--- config.mk ---
export PLATFORM = asap7
export DESIGN_NAME = ahbl_mst_arb
export DESIGN_NICKNAME = d
export VERILOG_FILES = /design/src/rtl/ahbl_pkg.sv /design/src/rtl/ahbl_rr_arb.sv /design/src/rtl/ahbl_mst_arb.sv
export SDC_FILE = /design/constraint.sdc
export NUM_CORES = 1
export LEC_CHECK = 0
export BUFFER_PORTS_ARGS = -buffer_cell BUFx2_ASAP7_75t_R
export CAP_MARGIN = 20
export CORE_ASPECT_RATIO = 2
export CORE_MARGIN = 3
export CORE_UTILIZATION = 35
export CORNER = BC
export CTS_BUF_LIST = BUFx4_ASAP7_75t_R
export CTS_CLUSTER_SIZE = 28
export DETAILED_ROUTE_END_ITERATION = 7
export PLACE_DENSITY = 0.71
export SLEW_MARGIN = 20
export SYNTH_ARGS = -nofsm -noshare
export SYNTH_HDL_FRONTEND = slang
export SYNTH_SLANG_ARGS = --single-unit
export TNS_END_PERCENT = 20
--- constraint.sdc ---
# times in ps, capacitances in fF
create_clock -name hclk -period 400 [get_ports hclk]
set_clock_uncertainty 10 [all_clocks]
set_input_delay 80 -clock hclk [delete_from_list [all_inputs] [get_ports hclk]]
set_output_delay 80 -clock hclk [all_outputs]
set_load 10 [all_outputs]
--- src/rtl/ahbl_pkg.sv ---
// ahbl_pkg
// Shared AHB-Lite encodings used by the master-side arbiter and its helpers.
// Holds the HTRANS, HBURST, HSIZE, HRESP and HPROT codes, plus a small
// helper that classifies a response code.
package ahbl_pkg;

   localparam logic [1:0] HTRANS_IDLE   = 2'b00;
   localparam logic [1:0] HTRANS_BUSY   = 2'b01;
   localparam logic [1:0] HTRANS_NONSEQ = 2'b10;
   localparam logic [1:0] HTRANS_SEQ    = 2'b11;

   localparam logic [2:0] HBURST_SINGLE = 3'b000;
   localparam logic [2:0] HBURST_INCR   = 3'b001;
   localparam logic [2:0] HBURST_WRAP4  = 3'b010;
   localparam logic [2:0] HBURST_INCR4  = 3'b011;
   localparam logic [2:0] HBURST_WRAP8  = 3'b100;
   localparam logic [2:0] HBURST_INCR8  = 3'b101;
   localparam logic [2:0] HBURST_WRAP16 = 3'b110;
   localparam logic [2:0] HBURST_INCR16 = 3'b111;

   localparam logic [2:0] HSIZE_BYTE = 3'b000;
   localparam logic [2:0] HSIZE_HALF = 3'b001;
   localparam logic [2:0] HSIZE_WORD = 3'b010;

   localparam logic [1:0] HRESP_OKAY  = 2'b00;
   localparam logic [1:0] HRESP_ERROR = 2'b01;

   localparam logic [3:0] HPROT_DEFAULT = 4'b0011;

   // Any code other than OKAY (including the reserved 10/11) counts as ERROR.
   function automatic logic resp_is_err(input logic [1:0] resp);
      return resp != HRESP_OKAY;
   endfunction

endpackage

--- src/rtl/ahbl_rr_arb.sv ---
// ahbl_rr_arb
// Purely combinational round-robin picker.
// Ports:
//   req      : request vector, one bit per requester
//   ptr      : index of the requester granted most recently
//   gnt_idx  : first requesting index found searching from ptr+1 (mod NUM_REQ)
//   gnt_vld  : at least one requester is asking
module ahbl_rr_arb #(
   parameter int NUM_REQ = 2,
   parameter int IDX_W   = 1
) (
   input  logic [NUM_REQ-1:0] req,
   input  logic [IDX_W-1:0]   ptr,
   output logic [IDX_W-1:0]   gnt_idx,
   output logic               gnt_vld
);

   logic [IDX_W-1:0] cand;

   always_comb begin
      gnt_vld = 1'b0;
      gnt_idx = '0;
      cand    = '0;
      // Scan from the farthest candidate to the nearest one so the last hit,
      // which overrides the earlier ones, is the closest after ptr.
      for (int k = NUM_REQ; k >= 1; k--) begin
         cand = IDX_W'((int'(ptr) + k) % NUM_REQ);
         if (req[cand]) begin
            gnt_vld = 1'b1;
            gnt_idx = cand;
         end
      end
   end

endmodule

--- src/rtl/ahbl_mst_arb.sv ---
// ahbl_mst_arb
// Round-robin sequencer sharing one AHB-Lite master port among NUM_REQ
// valid/ready requesters. Issues SINGLE NONSEQ transfers with pipelined
// address and data phases and routes the response back to the owner.
// Ports:
//   hclk, hresetn          : clock, asynchronous active-low reset
//   req_vld/req_rdy        : per-requester handshake (rdy = address phase done)
//   req_write/size/addr/wdata : per-requester payload, packed by index
//   rsp_vld/err/rdata      : one-cycle response to the owning requester
//   haddr..hmastlock,hwdata: AHB-Lite master outputs
//   hready, hresp, hrdata  : AHB-Lite slave-side inputs
module ahbl_mst_arb
   import ahbl_pkg::*;
#(
   parameter int NUM_REQ          = 2,
   parameter int AHBL_ADDR_WIDTH  = 32,
   parameter int AHBL_WDATA_WIDTH = 32,
   parameter int AHBL_RDATA_WIDTH = 32
) (
   input  logic                                  hclk,
   input  logic                                  hresetn,
   input  logic [NUM_REQ-1:0]                    req_vld,
   output logic [NUM_REQ-1:0]                    req_rdy,
   input  logic [NUM_REQ-1:0]                    req_write,
   input  logic [NUM_REQ*3-1:0]                  req_size,
   input  logic [NUM_REQ*AHBL_ADDR_WIDTH-1:0]    req_addr,
   input  logic [NUM_REQ*AHBL_WDATA_WIDTH-1:0]   req_wdata,
   output logic [NUM_REQ-1:0]                    rsp_vld,
   output logic                                  rsp_err,
   output logic [AHBL_RDATA_WIDTH-1:0]           rsp_rdata,
   output logic [AHBL_ADDR_WIDTH-1:0]            haddr,
   output logic [1:0]                            htrans,
   output logic                                  hwrite,
   output logic [2:0]                            hsize,
   output logic [2:0]                            hburst,
   output logic [3:0]                            hprot,
   output logic                                  hmastlock,
   output logic [AHBL_WDATA_WIDTH-1:0]           hwdata,
   input  logic                                  hready,
   input  logic [1:0]                            hresp,
   input  logic [AHBL_RDATA_WIDTH-1:0]           hrdata
);

   localparam int IDX_W = (NUM_REQ > 1) ? $clog2(NUM_REQ) : 1;
   localparam int AW    = AHBL_ADDR_WIDTH;
   localparam int WW    = AHBL_WDATA_WIDTH;
   localparam int RW    = AHBL_RDATA_WIDTH;

   logic [IDX_W-1:0]   rr_ptr_reg;
   logic [IDX_W-1:0]   pend_idx_reg;
   logic               addr_pend_reg;
   logic               dp_vld_reg;
   logic [IDX_W-1:0]   dp_idx_reg;
   logic               dp_write_reg;
   logic [WW-1:0]      hwdata_reg;
   logic [NUM_REQ-1:0] rsp_vld_reg;
   logic [NUM_REQ-1:0] rsp_vld_next;
   logic               rsp_err_reg;
   logic [RW-1:0]      rsp_rdata_reg;

   logic [IDX_W-1:0]   arb_idx;
   logic               arb_vld;
   logic [IDX_W-1:0]   grant_idx;
   logic               grant_vld;
   logic               err_first;
   logic               issue;
   logic               accept;
   logic               dp_done;

   logic [AW-1:0]      addr_arr  [NUM_REQ];
   logic [2:0]         size_arr  [NUM_REQ];
   logic [WW-1:0]      wdata_arr [NUM_REQ];

   generate
      for (genvar gi = 0; gi < NUM_REQ; gi++) begin : g_req
         assign addr_arr[gi]     = req_addr[gi*AW +: AW];
         assign size_arr[gi]     = req_size[gi*3 +: 3];
         assign wdata_arr[gi]    = req_wdata[gi*WW +: WW];
         assign req_rdy[gi]      = accept && (grant_idx == IDX_W'(gi));
         assign rsp_vld_next[gi] = dp_done && (dp_idx_reg == IDX_W'(gi));
      end
   endgenerate

   ahbl_rr_arb #(
      .NUM_REQ (NUM_REQ),
      .IDX_W   (IDX_W)
   ) u_rr_arb (
      .req     (req_vld),
      .ptr     (rr_ptr_reg),
      .gnt_idx (arb_idx),
      .gnt_vld (arb_vld)
   );

   // First cycle of a two-cycle ERROR: the address phase on the bus must be
   // withdrawn, so nothing is driven or accepted this cycle.
   assign err_first = dp_vld_reg && !hready && resp_is_err(hresp);

   // A stalled address phase keeps its original owner regardless of new requests.
   assign grant_idx = addr_pend_reg ? pend_idx_reg : arb_idx;
   assign grant_vld = addr_pend_reg || arb_vld;

   // Gated by hresetn so the combinational bus outputs read as IDLE/0 in reset.
   assign issue   = hresetn && grant_vld && !err_first;
   assign accept  = issue && hready;
   assign dp_done = dp_vld_reg && hready;

   assign htrans    = issue ? HTRANS_NONSEQ : HTRANS_IDLE;
   assign haddr     = issue ? addr_arr[grant_idx] : '0;
   assign hwrite    = issue && req_write[grant_idx];
   assign hsize     = issue ? size_arr[grant_idx] : '0;
   assign hburst    = HBURST_SINGLE;
   assign hprot     = HPROT_DEFAULT;
   assign hmastlock = 1'b0;
   assign hwdata    = hwdata_reg;
   assign rsp_vld   = rsp_vld_reg;
   assign rsp_err   = rsp_err_reg;
   assign rsp_rdata = rsp_rdata_reg;

   always_ff @(posedge hclk or negedge hresetn) begin
      if (!hresetn) begin
         rr_ptr_reg    <= IDX_W'(NUM_REQ - 1);
         pend_idx_reg  <= '0;
         addr_pend_reg <= 1'b0;
         dp_vld_reg    <= 1'b0;
         dp_idx_reg    <= '0;
         dp_write_reg  <= 1'b0;
         hwdata_reg    <= '0;
         rsp_vld_reg   <= '0;
         rsp_err_reg   <= 1'b0;
         rsp_rdata_reg <= '0;
      end else begin
         rsp_vld_reg   <= rsp_vld_next;
         rsp_err_reg   <= dp_done && resp_is_err(hresp);
         rsp_rdata_reg <= (dp_done && !dp_write_reg) ? hrdata : '0;

         if (err_first) begin
            addr_pend_reg <= 1'b0;
         end else if (issue && !hready) begin
            addr_pend_reg <= 1'b1;
            pend_idx_reg  <= grant_idx;
         end else if (accept) begin
            addr_pend_reg <= 1'b0;
         end

         if (accept) begin
            rr_ptr_reg   <= grant_idx;
            dp_vld_reg   <= 1'b1;
            dp_idx_reg   <= grant_idx;
            dp_write_reg <= req_write[grant_idx];
            if (req_write[grant_idx]) begin
               hwdata_reg <= wdata_arr[grant_idx];
            end
         end else if (dp_done) begin
            dp_vld_reg <= 1'b0;
         end
      end
   end

endmodule
### Word level (Yosys, flattened, before mapping)

Cells that the tools add are included.

| word-level totals | value |
|---|---|
| register bits | 73 |
| output and inout port bits | 115 |
| word-level logic and storage cells | 72 |

| operators by class | value |
|---|---|
| $add $sub $neg | 2 |
| magnitude comparators | 4 |
| muxes and demuxes | 29 |
| bitwise logic cells | 4 |
| reductions and logical operators | 23 |

Operators by type and width:

| kind | count |
|---|---|
| two-way mux 32 bit | 8 |
| two-way mux 1 bit | 16 |
| logical AND 1 bit | 14 |
| two-way mux 3 bit | 4 |
| less-than comparator 1 x 2 -> 1 bit, second input constant | 3 |
| AND reduction 2 bit | 2 |
| nonzero test 2 bit | 2 |
| zero test 1 bit | 3 |
| inverter 1 bit | 3 |
| nonzero test 3 bit | 1 |
| adder 1 bit, second input constant | 2 |
| greater-or-equal comparator 2 bit, second input constant | 1 |
| two-way mux 2 bit | 1 |
| inverter 1 -> 2 bit | 1 |
| logical OR 1 bit | 1 |

### Logic depth before layout (Yosys ltp)

Gate-level depths: netlist of the first run.

| depth | value |
|---|---|
| depth after elaboration | 12 |
| gate-level depth with buffers | 7 |
| depth with buffers taken out | 5 |

### By module

Synthesis of the first run repeated with hierarchy kept, for this count alone.

| second synthesis, totals | value |
|---|---|
| cell total of the unflattened synthesis | 504 |
| area, all modules | 64.662 sq um |

Modules (own cells, without submodules):

| module | instances | cells each | area each (sq um) | sequential area each (sq um) |
|---|---|---|---|---|
| ahbl_mst_arb | 1 | 501 | 64.400 | 27.673 |
| ahbl_rr_arb | 1 | 3 | 0.262 | 0.000 |

### Worst setup path before layout of the first run

OpenSTA, ideal clock, no wires.

| timing | value |
|---|---|
| path type | input -> output |
| from | input port req_vld[1] |
| to | output port haddr[10] |
| data arrival time | 227.0 ps |
| data required time | 310.0 ps |
| setup slack | 83.0 ps |
| cell stages on the path | 7 |
| path buffers | 2 |
| cell sequence | NAND2x1 > AO21x1 > BUFx2 > NAND2x1 > BUFx2 > AND2x2 > OA21x2 |

| on the way | value |
|---|---|
| word-level cells in the longest chain between the ends | 10 |
| elaborated cells on any way between the ends | 17 |
| classes of those cells | mux: 13; bitwise: 1; reduce/logical: 3 |

RTL lines:

| element | RTL line | RTL |
|---|---|---|
| start: declaration | ahbl_mst_arb.sv:22 | `input logic [NUM_REQ-1:0] req_vld,` |
| two-way mux 1 bit (not written as such) (2 in a row) | ahbl_rr_arb.sv:28 | `if (req[cand]) begin` |
| two-way mux 1 bit (2 in a row) | ahbl_rr_arb.sv:28 |  |
| two-way mux 1 bit | ahbl_mst_arb.sv:99 | `assign grant_idx = addr_pend_reg ? pend_idx_reg : arb_idx;` |
| inverter 1 -> 2 bit (not written as such) | ahbl_mst_arb.sv:108 | `assign haddr = issue ? addr_arr[grant_idx] : '0;` |
| two-way mux 32 bit (not written as such) (3 in a row) | ahbl_mst_arb.sv:108 |  |
| two-way mux 32 bit * | ahbl_mst_arb.sv:108 |  |
| end: declaration | ahbl_mst_arb.sv:31 | `output logic [AHBL_ADDR_WIDTH-1:0] haddr,` |

Mark *: on every way between the ends. The rest lies on a longest branch, timed or not. The select of a mux whose other input is x is not followed.

### Worst setup path after layout of the first run

| timing | value |
|---|---|
| from | register addr_pend_reg |
| to | output port req_rdy[1] |

| on the way | value |
|---|---|
| word-level cells in the longest chain between the ends | 5 |
| elaborated cells on any way between the ends | 6 |
| classes of those cells | mux: 1; reduce/logical: 5 |

RTL lines:

| element | RTL line | RTL |
|---|---|---|
| start: declaration | ahbl_mst_arb.sv:51 | `logic addr_pend_reg;` |
| start signal: assignment | ahbl_mst_arb.sv:123 | `addr_pend_reg <= 1'b0;` |
| start signal: assignment | ahbl_mst_arb.sv:137 | `addr_pend_reg <= 1'b0;` |
| start signal: assignment | ahbl_mst_arb.sv:139 | `addr_pend_reg <= 1'b1;` |
| logical OR 1 bit | ahbl_mst_arb.sv:100 | `assign grant_vld = addr_pend_reg \|\| arb_vld;` |
| logical AND 1 bit (2 in a row) | ahbl_mst_arb.sv:103 | `assign issue = hresetn && grant_vld && !err_first;` |
| logical AND 1 bit | ahbl_mst_arb.sv:104 | `assign accept = issue && hready;` |
| logical AND 1 bit * | ahbl_mst_arb.sv:79 | `assign req_rdy[gi] = accept && (grant_idx == IDX_W'(gi));` |
| end: declaration | ahbl_mst_arb.sv:23 | `output logic [NUM_REQ-1:0] req_rdy,` |

Mark *: on every way between the ends. The rest lies on a longest branch, timed or not.

==> results of run 1 <==
==> kinds of logic after synthesis <==
group | after synthesis | synth area share
compound gates | 113 | 0.213
buf+inv | 116 | 0.116
flops | 73 | 0.484
other cells | 2 | 0.00153
simple gates | 120 | 0.186
==> cell type report <==
cell class	instances	area (sq um)
fill	974	75.3
sequential	73	27.7
multi-input combinational	233	22.8
timing repair buffer	288	21.2
tap	132	3.85
tie	82	3.59
inverter	75	3.30
clock inverter	7	1.06
clock buffer	9	0.919
==> critical path, delay by kind of cell (launching register included) <==
family                 cells  cell delay, ps
flip-flops                 1              54
AO/OA/AOI/OAI              1              17
AND/OR/NAND/NOR            3              69
buffers and inverters      2              65
==> through the flow <==
step	cell area [sq um]	hold WS, ps	setup slack, ps	power (mW)	utilization
2_1_floorplan	60.7	28.5	83.0	0.839	-
3_5_place_dp	82.4	29.9	62.4	0.998	0.516
6_report	84.4	30.0	52.3	1.16	0.528
5_1_grt	84.4	28.4	40.2	1.20	0.528
4_1_cts	84.4	30.0	48.9	1.17	0.528
3_3_place_gp	82.4	29.7	65.1	0.993	0.516
==> cells in the final DEF (no fill, tap or decap), drive strengths merged <==
cell | synthesis | layout
OA21 | 36 | 36
AOI21 | 4 | 4
NOR2 | 4 | 4
OAI21 | 2 | 2
TIEHI | 1 | 75
DFFASRHQN | 73 | 73
OR3 | 1 | 1
AND3 | 41 | 41
TIELO | 1 | 7
AND2 | 70 | 70
INV | 75 | 80
CKINVDC | 0 | 2
OA211 | 3 | 3
BUF | 41 | 297
AO221 | 1 | 1
NAND2 | 3 | 3
AO21 | 34 | 34
OR2 | 1 | 1
AOI211 | 1 | 1
AO32 | 32 | 32
==> where the power goes <==
part	leakage, nW	internal, mW	switching [mW]
registers	7.92	0.297	0.0221
logic	33.5	0.223	0.444
clock network	1.17	0.0662	0.109
total	42.6	0.586	0.575
==> layer usage <==
metal | global-route usage | up-vias | share of wire | wire [um]
M7 | 0 | - | 0 | 0
M6 | 0 | 0 | 0 | 0
M5 | 0.0663 | 0 | 0.14 | 329
M4 | 0.0662 | 156 | 0.19 | 434
M3 | 0.128 | 458 | 0.40 | 916
M2 | 0.113 | 2660 | 0.28 | 638
M1 | - | 1976 | - | -
==> worst max-delay path by stage <==
stage / startpoint / to / slack, ps / cells after the start
finish: addr_pend_reg / req_rdy[1] / 52 / 6
global route: addr_pend_reg / req_rdy[1] / 40 / 6
global placement: hready / haddr[10] / 65 / 5
CTS: addr_pend_reg / req_rdy[1] / 49 / 6
floorplan: req_vld[1] / haddr[10] / 83 / 7
detailed placement: hready / haddr[9] / 62 / 5
==> impl_metrics.ini, run 1 <==
[status]
status = completed

[timing]
min_period_ps = 348
tightest_slew_ps = 147
drv_slew = 0
max_freq_mhz = 2880
fin_crit_sh = 0.869
finalHoldViolCount = 0
slew_headroom = 0.539
setup_tns_ps = 0
setup_viol = 0
rsz0062_at_grt = false

[place]
gp_congestion = 0.561
dp.final_hpwl_um = 2040
dp_cells = 883
portBuffers = 280

[worst_setup_path]
crit_required_ps = 310
crit_chain = NAND2x1 > AO21x1 > BUFx3 > AND2x2 > NOR2x1 > BUFx2
critPathKind = flip-flop to output pin
r2r_end = hwdata[14]
critical_path.max_stage_delay_ps = 54
crit_slowest_cell = DFFASRHQNx1
r2r-start = addr_pend_reg
crit_arrival_ps = 258
r2r_cells = 7
start_kind = flip-flop
critPathMaxFanout = 38
critPathCaptureType = output pin
rrSetupSlack_ps = 112

[drt]
antenna_left = 0
drc = 0
viasPerCell = 5.84
drt_wl_total_um = 2320
drt_iter0_drc = 74
post_drt_wl_per_cell_um = 2.58
dr.pass1.iters = 3
num_vias = 5250

[layout]
num-nets-final = 937
diodes = 0
syn_to_final_growth_pct = 47.5
final_layout_size_suffix_gt1_frac = 0.580
instances_no_fill = 899

[clock_tree]
cts.sinks = 73
cts_tree = done
clockRootBuffer = BUFx4
cts_setup_buffers = 0
cts_resized = 0
ctsHtreeMaxLevel = 3
clk_pin_slew_worst_paths_ps = 19
cts.path.max_buffers = 2
cts_buffers = 9
clk_latency_ps = 47
hold_buffers = 0

[logic_synthesis]
async_flop_share = 1.00
ys.flop_type = DFFASRHQNx1
synth.yosys.seq_area_share = 0.484
ys_warn_count = 1
synthTopCellsByCount = INVx1, DFFASRHQNx1, AND2x2
ys_top_cells_by_area = DFFASRHQNx1, AND2x2, AO32x1
ys_ff_latch = 73
synth.most_common_cell = INVx1
netlist_instances = 424
syn_avg_cell_area_sq_um = 0.135
synth_top_area_frac = 0.484
syn_area_sq_um = 57.2
synthDistinctLibCells = 24
yosys.area.top_type = DFFASRHQNx1

[die]
start_util = 0.358
ios = 290
core_sq_um = 160
row_count = 66
design.die.area_sq_um = 362
fp.dieH_um = 24.1
die_w_um = 15.0

[power_and_ir_drop]
peakVddDrop_uv = 2780
power.leakage_nw = 42.6
pwr_density_cell_nw_per_um2 = 13800

[job]
cap_violations = 0

[global_route]
grt_pass1_vias = 5276
overflow = 0
grt_usage = 0.0744
grt_pass1_wl_um = 3230
grt_max_degree = 55

[worst_hold_path]
hp-start = pend_idx_reg
hp-class = flip-flop to flip-flop
hold_end = pend_idx_reg
holdPathStages = 1
(Power assumes the default switching activity.)
==> inputs of run 2 (changes only) <==
==> constraint.sdc (replaced) <==
# times in ps, capacitances in fF
create_clock -name hclk -period 400 [get_ports hclk]
set_clock_uncertainty 10 [all_clocks]
set_input_delay 40 -clock hclk [delete_from_list [all_inputs] [get_ports hclk]]
set_output_delay 40 -clock hclk [all_outputs]
set_load 10 [all_outputs]
==> run 2 against run 1 <==
  * Maximum frequency is 5.6% higher
  * Register-to-register slack better by 14 ps
  * Clock-buffer cell count unchanged
  * Setup slack gained 19 ps
  * Utilization grew 1.7 points
  * Global-route usage hardly changed
  * Sequential power barely moved
  * Critical path depth grew 1
  * Sequential share of layout area shrank 1.0 points
  * Design area grew 3.2%
  * Largest cell class unchanged
  * Highest routed layer unchanged
==> impl_metrics.ini, run 2 (synthesis results as in run 1) <==
[drt]
post_drt_wl_per_cell_um = 2.52
num_vias = 5423
drc = 0
dr.pass1.iters = 4
drt_iter0_drc = 92
drt_wl_total_um = 2350
antenna_left = 0
viasPerCell = 5.80

[timing]
setup_slack_ps = 70.8
setup_tns_ps = 0
finalHoldViolCount = 0
max_freq_mhz = 3040
fin_crit_sh = 0.823
drv_slew = 0
slew_headroom = 0.465
rsz0062_at_grt = false
setup_viol = 0
tightest_slew_ps = 171
min_period_ps = 329

[clock_tree]
ctsHtreeMaxLevel = 3
clk_latency_ps = 47
cts.path.max_buffers = 2
cts_setup_buffers = 0
clockRootBuffer = BUFx4
cts_buffers = 9
clk_pin_slew_worst_paths_ps = 21
cts.sinks = 73
cts_tree = done

[worst_setup_path]
rrSetupSlack_ps = 126
r2r_end = hwdata[29]
cp-startpoint = addr_pend_reg
r2r_cells = 8
r2r-start = addr_pend_reg
critPathCaptureType = output pin
critPathMaxFanout = 37
start_kind = flip-flop
crit_required_ps = 350
endpoint = haddr[12]
critPathKind = flip-flop to output pin
crit_arrival_ps = 279

[layout]
final_cell_area_sq_um = 87.1
fillers = 920
mostFrequentLayoutCells = BUFx2, TIEHIx1, INVx1
syn_to_final_growth_pct = 52.2
instances_no_fill = 935
mostFrequentLayoutCell = BUFx2
diodes = 0
num-nets-final = 973
final_layout_size_suffix_gt1_frac = 0.599

[status]
status = completed

[die]
ios = 290
die_w_um = 15.0
start_util = 0.358
fp.dieH_um = 24.1
core_sq_um = 160
row_count = 66
design.die.area_sq_um = 362

[power_and_ir_drop]
p_sw_frac = 0.495
power.leakage_nw = 44.2
clkPwrFrac = 0.156
pwr_density_cell_nw_per_um2 = 13500
p_int_mw = 0.593
peakVddDrop_uv = 2720
power.share.sequential = 0.271
switching_power_mw = 0.583
p_total_mw = 1.18
power_frac_comb = 0.573

[place]
post_dp_cell_area_sq_um = 82.3
dp.final_hpwl_um = 2010
place_ws_ps = 126
dp_cells = 882
gp_congestion = 0.560
portBuffers = 280

[worst_hold_path]
hp-class = input port to flip-flop

[job]
cap_violations = 0

[global_route]
overflow = 0
grt_pass1_wl_um = 3280
grt_pass1_vias = 5258
grt_usage = 0.0748
grt_max_degree = 68
==> run 2: changes by cell type in the layout (fill, tap and decap cells not counted), sizes merged <==
| cell | before | now |
|---|---|---|
| BUF | 297 | 333 |
==> run 2: worst max-delay path: stages (launching register included) <==
cell         delay [ps]
DFFASRHQNx1          53
NOR2x1               11
INVx1                40
NAND2x1              18
BUFx3                37
AND2x2               24
OA21x2               15
BUFx2                26
==> run 2: cell type report <==
type / count / area (sq um) / area share
sequential: 73 / 27.7 / 0.318
multi-input combinational: 233 / 22.8 / 0.262
tie: 82 / 3.59 / 0.0412
inverter: 75 / 3.30 / 0.0378
tap: 132 / 3.85 / 0.0442
clock buffer: 9 / 0.919 / 0.0105
clock inverter: 7 / 1.15 / 0.0132
timing repair buffer: 324 / 23.8 / 0.273
==> run 2: how the worst min path moves through the flow <==
stage	startpoint	endpoint	slack [ps]	cells after the start
final	hrdata[30]	rsp_rdata[30]	3	3
after global routing	hrdata[30]	rsp_rdata[30]	0.9	3
after CTS	hresp[0]	rsp_err	0.6	2
after detailed placement	rr_ptr_reg	rr_ptr_reg	30	1
after global placement	rr_ptr_reg	rr_ptr_reg	30	1
after floorplan	hresetn	rr_ptr_reg	4	0
==> run 2: routing by layer <==
layer / vias to the layer above / routed length (um) / GRT usage
M7: - / 0 / 0
M6: 0 / 0 / 0
M5: 0 / 274 / 0.0547
M4: 150 / 465 / 0.0709
M3: 456 / 997 / 0.137
M2: 2769 / 615 / 0.111
M1: 2048 / - / -
==> run 2: power groups by stage <==
stage	clock network (mW)	logic, mW	registers [mW]
finish	0.184	0.673	0.319
global placement	0	0.665	0.325
floorplan	0	0.517	0.323
CTS	0.188	0.679	0.319
global route	0.195	0.696	0.322
detailed placement	0	0.669	0.326
==> run 2: repair_timing <==
item	in CTS	in global routing
hold endpoints to repair	40	1
hold buffers	36	1
gates resized for setup	0	0
==> run 2: stage by stage <==
step,hold WS (ps),utilization
2_1_floorplan,4.21,-
3_3_place_gp,29.6,0.515
3_5_place_dp,30.3,0.515
4_1_cts,0.560,0.545
5_1_grt,0.948,0.545
6_report,3.47,0.545
==> inputs of run 3 (changes only) <==
PLACE_DENSITY = 0.73   (was 0.71)
clock period = 290 ps   (was 400 ps; I/O delays follow)
==> run 3 against run 2 <==
  * Die area stayed put
  * Flip-flop and latch count stayed put
  * Design area is 8.3% higher
  * Critical endpoint is now haddr[25]
  * Largest cell class is now non-clock buffers
==> impl_metrics.ini, run 3 (synthesis results as in run 1) <==
[status]
status = completed

[drt]
dr_wl_m3_um = 1050
drt_wl_total_um = 2480
num_vias = 5911
drc = 0
post_drt_wl_per_cell_um = 2.39
dr.pass1.iters = 4
drt_iter0_drc = 100
wl_m4_um = 460
wl_m2_um = 667
antenna_left = 0
viasPerCell = 5.69

[worst_setup_path]
crit_required_ps = 251
critPathCaptureType = output pin
crit_arrival_ps = 241
critPathKind = flip-flop to output pin
start_kind = flip-flop
critPathMaxFanout = 24

[timing]
finalHoldViolCount = 0
max_freq_mhz = 3570
min_period_ps = 280
setup_slack_ps = 9.66
drv_slew = 0
fin_crit_sh = 0.967
tightest_slew_ps = 192
setup_tns_ps = 0
setup_viol = 0
slew_headroom = 0.399
rsz0062_at_grt = false

[global_route]
grt_pass1_vias = 5792
grt_usage = 0.0799
overflow = 0
grt_max_degree = 73
grt_pass1_wl_um = 3500

[power_and_ir_drop]
clkPwrFrac = 0.143
p_int_mw = 0.849
power.leakage_nw = 49.5
power.share.sequential = 0.269
pwr_density_cell_nw_per_um2 = 17400
p_sw_frac = 0.482
switching_power_mw = 0.789
power_frac_comb = 0.588
p_total_mw = 1.64
peakVddDrop_uv = 4370

[layout]
mostFrequentLayoutCell = BUFx2
diodes = 0
instances_no_fill = 1039
final_layout_size_suffix_gt1_frac = 0.645
syn_to_final_growth_pct = 64.8
num-nets-final = 1077
mostFrequentLayoutCells = BUFx2, TIEHIx1, INVx1
fillers = 864
final_cell_area_sq_um = 94.3

[clock_tree]
clk_latency_ps = 47
cts.path.max_buffers = 2
clk_pin_slew_worst_paths_ps = 18
clockRootBuffer = BUFx4
ctsHtreeMaxLevel = 3
cts_tree = done
cts_buffers = 9
cts.sinks = 73

[place]
dp_cells = 887
place_ws_ps = 55.5
post_dp_cell_area_sq_um = 82.8
dp.final_hpwl_um = 1990
gp_congestion = 0.554
portBuffers = 280

[worst_hold_path]
hp-class = input port to flip-flop

[die]
core_sq_um = 160
fp.dieH_um = 24.1
row_count = 66
start_util = 0.358
design.die.area_sq_um = 362
die_w_um = 15.0
ios = 290

[job]
cap_violations = 0
-- run 3: changes by cell type in the layout (fill, tap and decap cells not counted), sizes merged --
| cell | before | now |
|---|---|---|
| BUF | 333 | 438 |
| CKINVDC | 2 | 0 |
| OA211 | 3 | 4 |
-- run 3: area by class of cell --
| cell class | instances | area (sq um) | area share |
|---|---|---|---|
| clock buffers | 11 | 1.12 | 0.0119 |
| clock inverters | 5 | 0.379 | 0.00402 |
| inverters | 75 | 3.30 | 0.0350 |
| multi-input cells | 234 | 22.9 | 0.243 |
| flip-flops and latches | 73 | 27.7 | 0.294 |
| well taps | 132 | 3.85 | 0.0408 |
| tie cells | 82 | 3.59 | 0.0380 |
| repair buffers | 427 | 31.4 | 0.333 |
-- run 3: power by group through the flow --
stage	Combinational (mW)	Clock, mW	Sequential (mW)
3_5_place_dp	0.925	0	0.449
2_1_floorplan	0.712	0	0.445
4_1_cts	0.968	0.240	0.440
3_3_place_gp	0.924	0	0.448
6_report	0.962	0.235	0.440
5_1_grt	0.997	0.250	0.444
-- run 3: per-stage QoR --
stage	util	hold slack, ps
2_1_floorplan	-	-6.79
3_3_place_gp	0.518	20.6
3_5_place_dp	0.518	20.8
4_1_cts	0.589	0.174
5_1_grt	0.590	0.815
6_report	0.590	2.97
-- run 3: path summary, 6_finish.rpt --
kind | start | end | slack, ps | depth (start not counted)
max in group asynchronous | hresetn | hwdata[22] | 192 | 4
worst min register to register | rr_ptr_reg | rr_ptr_reg | 30 | 1
worst min-delay path | hready | rsp_vld[0] | 3 | 3
worst max register to register | addr_pend_reg | hwdata[29] | 50 | 7
min in group asynchronous | hresetn | addr_pend_reg | 7 | 4
worst max-delay path | addr_pend_reg | haddr[25] | 10 | 7
-- run 3: per-layer routing --
layer / share of wire / GRT usage / up-vias
M3: 0.42 / 0.146 / 473
M5: 0.12 / 0.0613 / 2
M6: 0 / 0 / 0
M1: - / - / 2259
M4: 0.19 / 0.0699 / 171
M7: 0 / 0 / -
M2: 0.27 / 0.121 / 3006
-- run 3: worst max-delay path, stage by stage, from the launching register on --
cell	delay, ps
DFFASRHQNx1	52
NAND2x1	8
AO21x1	24
NAND2x1	17
BUFx4f	25
AND2x2	21
OA21x2	15
BUFx2	25
-- run 3: timing repair --
| item | in CTS | in global routing |
|---|---|---|
| resized for setup | 0 | 3 |
| setup endpoints to repair | 0 | 36 |
| setup buffers | 0 | 0 |
| hold buffers | 135 | 0 |
| endpoints found under the hold margin | 70 | 0 |
